**src/rtl/fetch_pkg.sv**
```systemverilog
// Shared types and constants for the decoupled instruction-fetch unit.
// Latency: n/a (types only).
// Backpressure: n/a.
package fetch_pkg;

  // Width of PC and instruction fields carried in the prefetch queue.
  localparam int FETCH_XLEN = 32;

  // Instruction presented to decode whenever nothing valid is offered.
  localparam logic [FETCH_XLEN-1:0] FETCH_NOP = 32'h7800_0000;

  // S_WAIT keeps the response, S_DRAIN throws away the response of a request
  // that was already on the bus when a redirect arrived.
  typedef enum logic [1:0] {
    S_IDLE  = 2'd0,
    S_WAIT  = 2'd1,
    S_DRAIN = 2'd2
  } fetch_state_t;

  typedef struct packed {
    logic [FETCH_XLEN-1:0] pc;
    logic [FETCH_XLEN-1:0] instr;
  } fetch_entry_t;

endpackage

```
**src/rtl/fetch_fifo.sv**
```systemverilog
// Prefetch queue of (PC, instruction) entries with synchronous clear.
// Latency: a push is visible at the head the cycle after the clock edge.
// Backpressure: none internally; the caller must not push when full or pop when empty.
module fetch_fifo
  import fetch_pkg::*;
#(
  parameter int DEPTH = 4,
  localparam int CW = $clog2(DEPTH + 1)
) (
  input  logic          clk,
  input  logic          rst,
  input  logic          push,
  input  fetch_entry_t  push_data,
  input  logic          pop,
  input  logic          clear,
  output logic [CW-1:0] count,
  output fetch_entry_t  head,
  output logic          full,
  output logic          empty
);

  localparam int AW = $clog2(DEPTH);

  fetch_entry_t  mem [DEPTH];
  logic [AW-1:0] wr_ptr;
  logic [AW-1:0] rd_ptr;

  // Pointers and occupancy; clear overrides any push or pop in the same cycle.
  always_ff @(posedge clk or posedge rst) begin
    if (rst) begin
      wr_ptr <= '0;
      rd_ptr <= '0;
      count  <= '0;
    end else if (clear) begin
      wr_ptr <= '0;
      rd_ptr <= '0;
      count  <= '0;
    end else begin
      if (push) wr_ptr <= wr_ptr + 1'b1;
      if (pop)  rd_ptr <= rd_ptr + 1'b1;
      case ({push, pop})
        2'b10:   count <= count + 1'b1;
        2'b01:   count <= count - 1'b1;
        default: count <= count;
      endcase
    end
  end

  // Entry storage; contents need no reset since occupancy gates their use.
  always_ff @(posedge clk) begin
    if (push && !clear) mem[wr_ptr] <= push_data;
  end

  assign head  = mem[rd_ptr];
  assign full  = (count == CW'(DEPTH));
  assign empty = (count == '0);

endmodule

```
**src/rtl/fetch_queue.sv**
```systemverilog
// Decoupled instruction fetch: one outstanding memory request feeding a prefetch queue.
// Latency: zero-wait memory gives one instruction per cycle; out_valid rises the cycle after a push.
// Backpressure: out_ready low holds the head; fetching stops once the queue is full.
module fetch_queue
  import fetch_pkg::*;
#(
  parameter int              DEPTH    = 4,
  parameter int              XLEN     = 32,
  parameter logic [XLEN-1:0] RESET_PC = '0
) (
  input  logic            clk,
  input  logic            rst,
  output logic            imem_req,
  output logic [XLEN-1:0] imem_addr,
  input  logic            imem_rvalid,
  input  logic [XLEN-1:0] imem_rdata,
  input  logic            redirect_valid,
  input  logic [XLEN-1:0] redirect_pc,
  input  logic            inj_valid,
  input  logic [XLEN-1:0] inj_instr,
  output logic            out_valid,
  input  logic            out_ready,
  output logic [XLEN-1:0] out_instr,
  output logic [XLEN-1:0] out_pc,
  output logic            out_inj,
  output logic [XLEN-1:0] current_pc
);

  localparam int CW = $clog2(DEPTH + 1);

  fetch_state_t    state;
  fetch_state_t    state_nxt;
  logic [XLEN-1:0] fetch_pc;
  logic [XLEN-1:0] fetch_pc_nxt;
  logic            push;
  logic            pop;
  logic [CW-1:0]   count;
  logic            full;
  logic            empty;
  fetch_entry_t    head;
  fetch_entry_t    push_data;

  // A response is only kept when it answers a live request and no redirect
  // is flushing the queue in the same cycle.
  assign push      = (state == S_WAIT) && imem_rvalid && !redirect_valid;
  assign pop       = out_valid && out_ready && !inj_valid;
  assign push_data = '{pc: fetch_pc, instr: imem_rdata};

  fetch_fifo #(
    .DEPTH (DEPTH)
  ) u_fifo (
    .clk       (clk),
    .rst       (rst),
    .push      (push),
    .push_data (push_data),
    .pop       (pop),
    .clear     (redirect_valid),
    .count     (count),
    .head      (head),
    .full      (full),
    .empty     (empty)
  );

  // Next fetch PC and next fetch state.
  always_comb begin
    state_nxt    = state;
    fetch_pc_nxt = fetch_pc;
    if (push)           fetch_pc_nxt = fetch_pc + XLEN'(4);
    if (redirect_valid) fetch_pc_nxt = redirect_pc;
    case (state)
      S_IDLE: begin
        if (redirect_valid || !full) state_nxt = S_WAIT;
      end
      S_WAIT: begin
        if (redirect_valid) begin
          // An unanswered request cannot be withdrawn, so its answer is drained.
          state_nxt = imem_rvalid ? S_WAIT : S_DRAIN;
        end else if (imem_rvalid && !pop && (count >= CW'(DEPTH - 1))) begin
          // This push takes the last free slot: no credit for another request.
          state_nxt = S_IDLE;
        end
      end
      S_DRAIN: begin
        if (imem_rvalid) state_nxt = S_WAIT;
      end
      default: state_nxt = S_IDLE;
    endcase
  end

  // FSM, fetch PC and the registered memory request; the address is frozen
  // while draining so the abandoned request stays stable on the bus.
  always_ff @(posedge clk or posedge rst) begin
    if (rst) begin
      state     <= S_IDLE;
      fetch_pc  <= RESET_PC;
      imem_req  <= 1'b0;
      imem_addr <= RESET_PC;
    end else begin
      state    <= state_nxt;
      fetch_pc <= fetch_pc_nxt;
      imem_req <= (state_nxt != S_IDLE);
      if (state_nxt != S_DRAIN) imem_addr <= fetch_pc_nxt;
    end
  end

  // Decode handoff is combinational from the queue head and the injection port.
  assign current_pc = empty ? fetch_pc : head.pc;
  assign out_valid  = (inj_valid || !empty) && !redirect_valid;
  assign out_inj    = out_valid && inj_valid;
  assign out_pc     = current_pc;
  assign out_instr  = !out_valid ? FETCH_NOP :
                      inj_valid  ? inj_instr : head.instr;

endmodule

```
**config.mk**
```make
export PLATFORM = ihp-sg13g2
export DESIGN_NAME = fetch_queue
export DESIGN_NICKNAME = d
export VERILOG_FILES = /design/src/rtl/fetch_pkg.sv /design/src/rtl/fetch_fifo.sv /design/src/rtl/fetch_queue.sv
export SDC_FILE = /design/constraint.sdc
export NUM_CORES = 1
export LEC_CHECK = 0
export CAP_MARGIN = 15
export CORE_MARGIN = 22
export CORE_UTILIZATION = 60
export CTS_CLUSTER_DIAMETER = 40
export DETAILED_ROUTE_END_ITERATION = 16
export DONT_BUFFER_PORTS = 1
export PLACE_DENSITY = 0.91
export SETUP_SLACK_MARGIN = 0.4
export SYNTH_ARGS = -nofsm -noshare
export SYNTH_HDL_FRONTEND = slang
export SYNTH_HIERARCHICAL = 1
export SYNTH_SLANG_ARGS = --single-unit
```
**constraint.sdc**
```tcl
create_clock -name clk -period 1.66 [get_ports clk]
set_input_delay 0.166 -clock clk [delete_from_list [all_inputs] [get_ports clk]]
set_output_delay 0.166 -clock clk [all_outputs]
set_load 0.03 [all_outputs]
```
==> impl_metrics.yaml, run 1 <==
timing:
  setup_violations: 0
  fin_skew_ns: 0.01096
  drv_fanout: 0
  maxSlewHeadroom_pct: 80.66
  finalCritPeriodShare_pct: 95.37
  grt_setup_unrepaired: "true"
  timing.fmax_mhz: 631.7
  min_period_ns: 1.583
  final.setup.worst_slack_ns: 0.07691
  worst_hold_slack_ns: -0.02647
  hold_viol: 1
  drv_slew: 0
  worst_slew_pin_slew_ns: 0.4849
  setup_tns_ns: 0
cells_and_area:
  drive_gt1_share_pct: 22.78
  area.sequential_um2: 16200
  nets: 1887
  multi_input_area_um2: 11810
  fill_cells: 1179
  diodes: 0
  syn_to_final_growth_pct: 38.00
route:
  num_vias: 12910
  drt_wl_total_um: 81160
  antenna_left: 0
  drt_iter0_drc: 1168
  wl_per_cell_um: 44.55
  via_per_inst: 7.086
  wl_metal2_um: 43510
  dr.pass1.iters: 5
  drc: 0
  metal3_wirelength_um: 30640
  metal4WireLength_um: 6916
global_route:
  grt_max_degree: 51
  antenna_found_initial: 0
  grt.total_usage_pct: 12.69
  first_global_vias: 12200
  grt-ovfl-total: 0
  grt_pass1_wl_um: 103700
outcome:
  violations: "negative hold slack"
  status: "finished with violations"
clocking:
  clk_path_buf_depth: 3
  path_clk_slew_ns: 0.03
  cts_tree: "built"
  root_buffer: "buf_8"
  htree_levels: 3
  cts.sinks: 330
  cts_buffers: 65
  clk_latency_ns: 0.34
worst_setup_path:
  worstPathCellList: "buf_8, buf_4, mux4_1, a21oi_1, nor2_1, buf_8"
  start_kind: "register"
  cp-end-kind: "output port"
  cp_top_family: "buffers and inverters"
  critPathKind: "reg -> out"
  crit_start: "u_fifo/rd_ptr[0]$_DFFE_PP0P_"
  worst-path-buf-inv: 3
  worst-path-max-fanout: 7
  r2r_setup_slack_ns: 0.11
  r2r-end: "imem_addr[15]$_DFFE_PP0P_"
  r2r_cells: 10
  cpMaxStageDelayCell: "dfrbpq_2"
  worstPathRequired_ns: 1.49
  critical_path_depth: 6
  r2r_start: "fetch_pc[10]$_DFF_PP0_"
  max_stage_delay_ns: 0.24
  worstPathArrival_ns: 1.42
  endpoint: "out_instr[1]"
  crit_top_cell: "buf_8"
die:
  die-area_um2: 71080
  initial_core_util_pct: 61.03
  n_tap_cell: 0
  die_y_um: 266.6
  io_pins: 233
  fp-row-count: 58
  die_x_um: 266.6
  coreArea_um2: 48720
placement:
  gp_congestion: 0.5658
  portBuffers: 0
  post-place-ws_ns: -0.007869
  dp_hpwl_um: 42290
synthesis:
  yosys_warnings: 4
  syn_area_um2: 29730
  syn_inst: 1187
  yosysTopAreaCell: "dfrbpq_1"
  ys_seq_area_share_pct: 54.37
  synthTopCellsByCount: "dfrbpq_1 (330), mux2_1 (317), buf_1 (74)"
  synthFlopType: "dfrbpq_1"
  syn_area_per_cell_um2: 25.05
  ys_ff_latch: 330
  synth_top_area_share_pct: 54.37
  ys_types: 34
  yosysMostFrequentCell: "dfrbpq_1"
  ys_top_cells_by_area: "dfrbpq_1 (54%), mux2_1 (19%), mux4_1 (8.2%), buf_16 (3.7%), buf_1 (1.8%)"
power:
  total_power_mw: 26.55
  p_leak_nw: 1006
  powerDensity_nw_per_um2: 647.1
  ir_worst_vdd_mv: 8.831
hold_path:
  hp-class: "in -> reg"
job:
  maxCapViolCount: 0
## flip-flops by register name (all words and copies together) (netlist names)
signal and cells:
fetch_pc 32, imem_addr 32, imem_req 1, state 2, u_fifo/count 3, u_fifo/mem 256, u_fifo/rd_ptr 2, u_fifo/wr_ptr 2
## logic make-up (layout without fill, tap and decap cells)
family | Yosys count | count (layout) | synth area share, %
mux | 381 | 381 | 27.54
flops | 330 | 330 | 54.37
simple gates | 196 | 196 | 5.931
buf+inv | 151 | 531 | 7.274
compound gates | 94 | 94 | 3.197
xor+xnor | 34 | 34 | 1.660
other cells | 1 | 256 | 0.02441
## placed cells by master, fill, tap and decap left out, types with 8 or more instances in the layout
cell and n:
and2_1 34, a21o_1 14, inv_1 36, xor2_1 13
buf_2 32, a21oi_1 19, nor2_2 25, o21ai_1 29
dfrbpq_1 310, a21oi_2 22, nor2_1 31, inv_4 9
nor4_2 10, buf_1 124, nand3_1 21, inv_2 10
dfrbpq_2 20, mux2_1 308, dlygate4sd3_1 67, mux2_2 9
buf_4 17, nor3_2 11, tiehi 256, xnor2_1 21
nand4_1 9, nand2_1 18, nand2b_1 8, mux4_1 64
buf_8 112, buf_16 124
## how the worst min path moves through the flow
stage,start,endpoint,slack [ns],depth (start not counted)
after CTS,imem_rvalid,state[0]$_DFF_PP0_,0.001,2
after global placement,imem_rdata[29],u_fifo/mem[3][29]$_DFFE_PP_,0.30,1
final,redirect_valid,fetch_pc[10]$_DFF_PP0_,-0.03,1
after global routing,redirect_pc[27],imem_addr[27]$_DFFE_PP0P_,0.0009,3
after detailed placement,imem_rdata[29],u_fifo/mem[1][29]$_DFFE_PP_,0.30,1
after floorplan,redirect_pc[10],fetch_pc[10]$_DFF_PP0_,0.27,2
## worst reg2reg max path: stages (launching register included)
cell and delay [ns]:
dfrbpq_1 0.20, nand4_1 0.14, buf_4 0.12, buf_2 0.08, nor4_2 0.17, buf_2 0.15
buf_1 0.09, nand3_1 0.16, buf_2 0.14, nand2_2 0.06, a221oi_1 0.10
## stage by stage
stage,utilization [%],instances,area (µm²)
finish,84.22,1822,41030
CTS,80.37,1755,39160
floorplan,-,1442,31740
detailed placement,66.39,1528,32350
global placement,66.39,1528,32350
global route,84.22,1822,41030
## where the power goes
part           switching [mW]  total (mW)  internal [mW]
logic                    1.86        4.07           2.21
clock network            3.00        9.18           6.18
registers               0.782        13.3           12.5
total                    5.65        26.6           20.9
## metal layers
metal	share of wire [%]	up-vias	GRT usage, %
Metal3	38	800	17.70
Metal1	-	5559	-
Metal5	0.12	-	0
Metal2	54	6533	34.23
Metal4	8.5	19	0.7538
## final cells by class
class,count,share of cell area (%)
clock buffers,79,7.778
clock inverters,25,0.4775
inverters,30,0.4156
multi-input cells,705,28.78
flip-flops and latches,330,39.49
tie cells,256,4.528
repair buffers,397,18.54
## what timing repair did
item,in CTS,in global routing
endpoints found under the setup margin,402,409
setup buffers,56,67
pin swaps,44,45
gates resized for setup,259,115
hold endpoints to repair,169,0
hold buffers,67,0
Note: power is estimated with default switching activity, not from simulation.
==> run 2: changes to the inputs <==
--- a/config.mk
+++ b/config.mk
@@ -15,5 +15,4 @@
 export SETUP_SLACK_MARGIN = 0.4
 export SYNTH_ARGS = -nofsm -noshare
 export SYNTH_HDL_FRONTEND = slang
-export SYNTH_HIERARCHICAL = 1
 export SYNTH_SLANG_ARGS = --single-unit
==> run 2 against run 1 <==
  * The flow finishes with violations (negative setup slack)
  * Critical path depth grew 5
  * Highest routed layer unchanged
  * Fmax decreased by 6.3%
  * Sequential cell count unchanged
  * Utilization grew 5.0 points
  * Cell count grew 3.8%
==> impl_metrics.yaml, run 2 <==
cells_and_area:
  drive_gt1_share_pct: 26.32
  final_common_cell: "dfrbpq_1"
  final_util_pct: 89.20
  nets: 1953
  final_area_um2: 43080
  syn_to_final_growth_pct: 47.37
  largest_reg_flops: 256
  layout_common_cells: "dfrbpq_1 (311), mux2_1 (295), tiehi (256), buf_8 (164), buf_16 (142)"
  finalNonFillerCells: 1892
  fill_cells: 876
  regMostFlops: "u_fifo.mem"
  diodes: 0
  reg_top3: "u_fifo.mem: 256 flops, fetch_pc: 32 flops, imem_addr: 32 flops"
synthesis:
  synthFlopType: "dfrbpq_1"
  yosysTopAreaCell: "dfrbpq_1"
  yosys_warnings: 1
  synth_comb_area_leader: "multiplexers"
  synth_top_area_share_pct: 55.30
  ys_types: 33
  ys_top_cells_by_area: "dfrbpq_1 (55%), mux2_1 (19%), mux4_1 (8.3%), nand2_1 (2.3%), buf_1 (1.9%)"
  synth_xor_area_share_pct: 1.787
  syn_inst: 1237
  synthMuxAreaShare_pct: 27.39
  synth_compound_area_share_pct: 3.537
  ys_seq_area_share_pct: 55.30
  syn_area_per_cell_um2: 23.63
  ys_ff_latch: 330
  synth_simple_gate_area_share_pct: 6.386
  syn_area_um2: 29240
  synthTopCellsByCount: "dfrbpq_1 (330), mux2_1 (307), nand2_1 (92)"
  yosysMostFrequentCell: "dfrbpq_1"
hold_path:
  whs_endpoint: "fetch_pc[0]$_DFF_PP0_"
  hold_start: "redirect_valid"
  whs_path_depth: 1
  hp-class: "in -> reg"
outcome:
  violations: "negative setup slack"
  status: "finished with violations"
die:
  die-area_um2: 70090
  die_x_um: 264.7
  n_tap_cell: 0
  fp-row-count: 58
  die_y_um: 264.7
  io_pins: 233
  coreArea_um2: 48300
  initial_core_util_pct: 60.53
route:
  drt_wl_total_um: 100600
  drc: 0
  wl_per_cell_um: 53.18
  dr.pass1.iters: 5
  num_vias: 14720
  drt_iter0_drc: 1855
  via_per_inst: 7.782
  antenna_left: 0
clocking:
  cts_buffers: 65
  htree_levels: 3
  cts.sinks: 330
  cts_tree: "built"
  clk_path_buf_depth: 3
  clk_latency_ns: 0.35
  root_buffer: "buf_8"
  path_clk_slew_ns: 0.03
worst_setup_path:
  r2r_setup_slack_ns: -0.03
  cp_top_family: "buffers and inverters"
  cp-end-kind: "register"
  start_kind: "register"
  cpMaxStageDelayCell: "xor2_1"
  r2r-end: "fetch_pc[9]$_DFF_PP0_"
  critical_path_depth: 11
  worstPathRequired_ns: 1.86
  worst-path-max-fanout: 4
  critPathKind: "reg -> reg"
  r2r_cells: 11
  worst-path-buf-inv: 6
  worstPathCellList: "nand3b_1, buf_2, buf_8, buf_16, buf_16, buf_16, nor4_2, nand3_1, xor2_1, buf_1, a21oi_1"
  worstPathArrival_ns: 1.89
  crit_top_cell: "buf_16"
  r2r_start: "state[1]$_DFF_PP0_"
  max_stage_delay_ns: 0.20
timing:
  setup_violations: 1
  drv_slew: 0
  final.setup.worst_slack_ns: -0.02983
  worst_slew_pin_slew_ns: 0.3629
  timing.fmax_mhz: 591.8
  fin_skew_ns: 0.02224
  min_period_ns: 1.690
  hold_viol: 0
  drv_fanout: 0
  maxSlewHeadroom_pct: 85.53
  grt_setup_unrepaired: "true"
  finalCritPeriodShare_pct: 101.8
global_route:
  antenna_found_initial: 0
  grt_pass1_wl_um: 119000
  grt_max_degree: 36
  first_global_vias: 13280
  grt-ovfl-total: 0
  grt.total_usage_pct: 15.34
power:
  powerDensity_nw_per_um2: 854.0
  p_leak_nw: 936.7
  ir_worst_vdd_mv: 23.79
job:
  maxCapViolCount: 0
placement:
  portBuffers: 0
  placed_cells: 1556
  placed_area_um2: 32320
  gp_congestion: 0.5612
  dp_hpwl_um: 44170
[run 2: cell count changes in the layout (fill, tap and decap cells not counted), moves of 13 or more]
| cell | before | now |
|---|---|---|
| a21oi_2 | 22 | 35 |
| and2_1 | 34 | 3 |
| buf_1 | 124 | 102 |
| buf_16 | 124 | 142 |
| buf_8 | 112 | 164 |
| mux2_1 | 308 | 295 |
| nand2_1 | 18 | 81 |
| nor2_2 | 25 | 5 |
[run 2: final cells by class]
cell class	instances	area, µm²	share of cell area, %
Tie cell	256	1858	4.312
Timing Repair Buffer	448	9446	21.92
Inverter	30	183.3	0.4253
Multi-Input combinational cell	720	11930	27.68
Sequential cell	330	16200	37.60
Clock inverter	25	185.1	0.4295
Clock buffer	83	3286	7.627
[run 2: worst max path at each step]
stage,start,end,slack [ns]
3_3_place_gp,fetch_pc[2]$_DFF_PP0_,fetch_pc[29]$_DFF_PP0_,0.16
2_1_floorplan,u_fifo.rd_ptr[0]$_DFFE_PP0P_,out_pc[14],0.25
4_1_cts,u_fifo.count[1]$_DFFE_PP0P_,out_pc[4],0.11
5_1_grt,u_fifo.count[0]$_DFFE_PP0P_,out_instr[30],-0.08
3_5_place_dp,state[0]$_DFF_PP0_,imem_addr[24]$_DFFE_PP0P_,0.06
6_report,state[1]$_DFF_PP0_,fetch_pc[9]$_DFF_PP0_,-0.03
[run 2: per-layer routing]
layer,track usage [%],wire length [µm],vias to the layer above
Metal1,-,-,5743
Metal2,41.81,49670,7460
Metal3,19.83,36420,1474
Metal4,2.511,14330,46
Metal5,0,197,-
[run 2: kinds of logic after synthesis]
kind of cell / count (synthesis)
buffers and inverters: 186
and+or+nand+nor: 210
muxes: 371
DFF: 330
AOI/OAI and AO/OA: 103
xor gates and xnor gates: 36
other: 1
[run 2: timing repair]
action	CTS	global route
endpoints found under the setup margin	410	416
hold buffers	65	1
gates resized for setup	356	213
pin swaps	64	61
setup buffers	95	64
endpoints found under the hold margin	171	1
[run 2: per-stage QoR]
step	power (mW)	hold WS, ns	setup WS [ns]	setup TNS (ns)
after global routing	37.42	0.003563	-0.07662	-0.7157
final	36.79	0.01311	-0.02983	-0.02983
after CTS	34.09	0.001624	0.1062	0
after global placement	22.85	0.2761	0.1618	0
after floorplan	20.79	0.2703	0.2488	0
after detailed placement	23.16	0.2770	0.06216	0
[run 2: power by group]
part           switching, mW  total, mW  internal, mW
Sequential              1.69       16.1          14.4
Combinational           4.92       11.1          6.16
Clock                   3.25       9.60          6.35
==> run 3: changes to the inputs <==
--- a/config.mk
+++ b/config.mk
@@ -5,13 +5,14 @@
 export SDC_FILE = /design/constraint.sdc
 export NUM_CORES = 1
 export LEC_CHECK = 0
-export CAP_MARGIN = 15
+export CAP_MARGIN = 20
 export CORE_MARGIN = 22
-export CORE_UTILIZATION = 60
+export CORE_UTILIZATION = 50
+export CTS_BUF_LIST = sg13g2_buf_4 sg13g2_buf_8 sg13g2_buf_16
 export CTS_CLUSTER_DIAMETER = 40
 export DETAILED_ROUTE_END_ITERATION = 16
 export DONT_BUFFER_PORTS = 1
-export PLACE_DENSITY = 0.91
+export PLACE_DENSITY = 0.8
 export SETUP_SLACK_MARGIN = 0.4
 export SYNTH_ARGS = -nofsm -noshare
 export SYNTH_HDL_FRONTEND = slang
==> run 3 against run 2 <==
  * The flow finishes with violations (max-fanout violations)
  * Clock-buffer cell count rose by 28
  * Cell count is essentially flat
  * Register-to-register slack better by 0.24 ns
  * Setup slack improved by 0.11 ns
  * First-iteration DRC count shrank 48%
  * Die area rose by 17%
  * Critical path depth is 4 lower
  * Non-clock buffer count shrank 36
  * Fmax grew 6.9%
  * Sequential share of layout area shrank 0.089 points
  * Total power grew 2.6%
  * Critical endpoint is now out_instr[0]
  * Highest routed layer unchanged
==> impl_metrics.yaml, run 3 (same netlist as run 2, synthesis figures left out) <==
route:
  num_vias: 12240
  drc: 0
  drt_iter0_drc: 956
  wl_metal2_um: 40420
  via_per_inst: 6.470
  antenna_left: 0
  metal4WireLength_um: 3692
  dr.pass1.iters: 5
  wl_per_cell_um: 39.18
  metal3_wirelength_um: 29900
  drt_wl_total_um: 74100
die:
  die-area_um2: 81680
  n_tap_cell: 0
  fp-row-count: 63
  die_y_um: 285.8
  die_x_um: 285.8
  io_pins: 233
  initial_core_util_pct: 50.85
  coreArea_um2: 57500
worst_setup_path:
  r2r-end: "imem_addr[8]$_DFFE_PP0P_"
  worstPathRequired_ns: 1.49
  r2r_cells: 8
  worst-path-max-fanout: 7
  cp-end-kind: "output port"
  r2r_setup_slack_ns: 0.21
  critPathKind: "reg -> out"
  r2r_start: "state[0]$_DFF_PP0_"
  worstPathArrival_ns: 1.41
  start_kind: "register"
clocking:
  cts_tree: "built"
  clk_path_buf_depth: 3
  root_buffer: "buf_8"
  cts_buffers: 85
  path_clk_slew_ns: 0.02
  htree_levels: 4
  clk_latency_ns: 0.41
  cts.sinks: 330
timing:
  maxSlewHeadroom_pct: 86.68
  grt_setup_unrepaired: "true"
  drv_slew: 0
  worst_slew_pin_slew_ns: 0.3339
  timing.fmax_mhz: 632.6
  finalCritPeriodShare_pct: 95.23
  hold_viol: 0
  drv_fanout: 1
  fin_skew_ns: 0.02184
  setup_violations: 0
  min_period_ns: 1.581
global_route:
  first_global_vias: 12080
  grt_pass1_wl_um: 94850
  antenna_found_initial: 0
  grt_max_degree: 38
  grt-ovfl-total: 0
  grt.total_usage_pct: 10.14
placement:
  dp_hpwl_um: 42670
  placed_cells: 1546
  gp_congestion: 0.5627
  portBuffers: 0
  placed_area_um2: 32080
cells_and_area:
  fill_cells: 1828
  regMostFlops: "u_fifo.mem"
  diodes: 0
  reg_top3: "u_fifo.mem: 256 flops, fetch_pc: 32 flops, imem_addr: 32 flops"
  nets: 1937
  finalNonFillerCells: 1891
  area.sequential_um2: 16200
  final_area_um2: 43170
  multi_input_area_um2: 11910
  final_common_cell: "dfrbpq_1"
  layout_common_cells: "dfrbpq_1 (314), mux2_1 (296), tiehi (256), buf_16 (170), buf_1 (130)"
  largest_reg_flops: 256
  final_util_pct: 75.09
  syn_to_final_growth_pct: 47.67
  drive_gt1_share_pct: 24.11
power:
  p_leak_nw: 1457
  ir_worst_vdd_mv: 10.81
  powerDensity_nw_per_um2: 874.4
  total_power_mw: 37.75
hold_path:
  whs_path_depth: 3
  hold_start: "redirect_valid"
  whs_endpoint: "imem_addr[29]$_DFFE_PP0P_"
  hp-class: "in -> reg"
outcome:
  violations: "max-fanout violations"
  status: "finished with violations"
job:
  maxCapViolCount: 0
[run 3: cell types whose count changed in the layout (fill, tap and decap cells not counted), moves of 5 or more]
cell,previous run,this run
buf_2,41,35
inv_1,35,40
buf_1,102,130
nand2_2,11,19
buf_8,164,107
nand2_1,81,73
buf_16,142,170
a21oi_1,8,15
a21oi_2,35,28
[run 3: final cells by class]
class,instances,share of cell area [%]
Clock buffer,111,11.01
Timing Repair Buffer,412,18.63
Clock inverter,32,0.5506
Inverter,30,0.4161
Multi-Input combinational cell,720,27.58
Tie cell,256,4.304
Sequential cell,330,37.51
[run 3: layer usage]
layer,GRT usage (%),part of all wire (%)
Metal4,0.4092,5.0
Metal5,0,0.11
Metal2,25.75,55
Metal3,15.52,40
[run 3: timing repair]
| item | in CTS | in global routing |
|---|---|---|
| gates cloned | 0 | 0 |
| hold buffers | 68 | 0 |
| endpoints found under the hold margin | 199 | 0 |
| setup buffers | 59 | 70 |
| setup endpoints to repair | 385 | 366 |
| pin swaps | 49 | 69 |
| resized for setup | 204 | 248 |
[run 3: critical path: stages (launching register included)]
cell and delay, ns:
dfrbpq_2 0.23, buf_8 0.10, buf_16 0.08, buf_8 0.07, mux4_1 0.21, nand2_2 0.08
a21oi_2 0.12, buf_8 0.11
[run 3: how the worst max path moves through the flow]
stage | to | cells after the start | startpoint | slack, ns
finish | out_instr[0] | 7 | u_fifo.rd_ptr[0]$_DFFE_PP0P_ | 0.08
global route | out_instr[3] | 7 | u_fifo.rd_ptr[0]$_DFFE_PP0P_ | -0.04
CTS | out_pc[20] | 6 | u_fifo.rd_ptr[0]$_DFFE_PP0P_ | 0.04
detailed placement | u_fifo.mem[3][28]$_DFFE_PP_ | 6 | state[0]$_DFF_PP0_ | 0.11
global placement | u_fifo.mem[3][18]$_DFFE_PP_ | 6 | state[0]$_DFF_PP0_ | 0.14
floorplan | out_pc[14] | 6 | u_fifo.rd_ptr[0]$_DFFE_PP0P_ | 0.25
[run 3: through the flow]
step                      worst slack (ns)  hold slack [ns]  TNS [ns]
final                              0.07920          0.02302         0
after global placement              0.1406           0.2774         0
after floorplan                     0.2488           0.2703         0
after detailed placement            0.1118           0.2676         0
after global routing              -0.03640          0.02171   -0.3387
after CTS                          0.03553         0.001571         0
[run 3: power by group]
part | internal [mW] | switching [mW]
Combinational | 5.17 | 4.04
Sequential | 14.4 | 1.32
Clock | 9.22 | 3.57
Total | 28.8 | 8.94
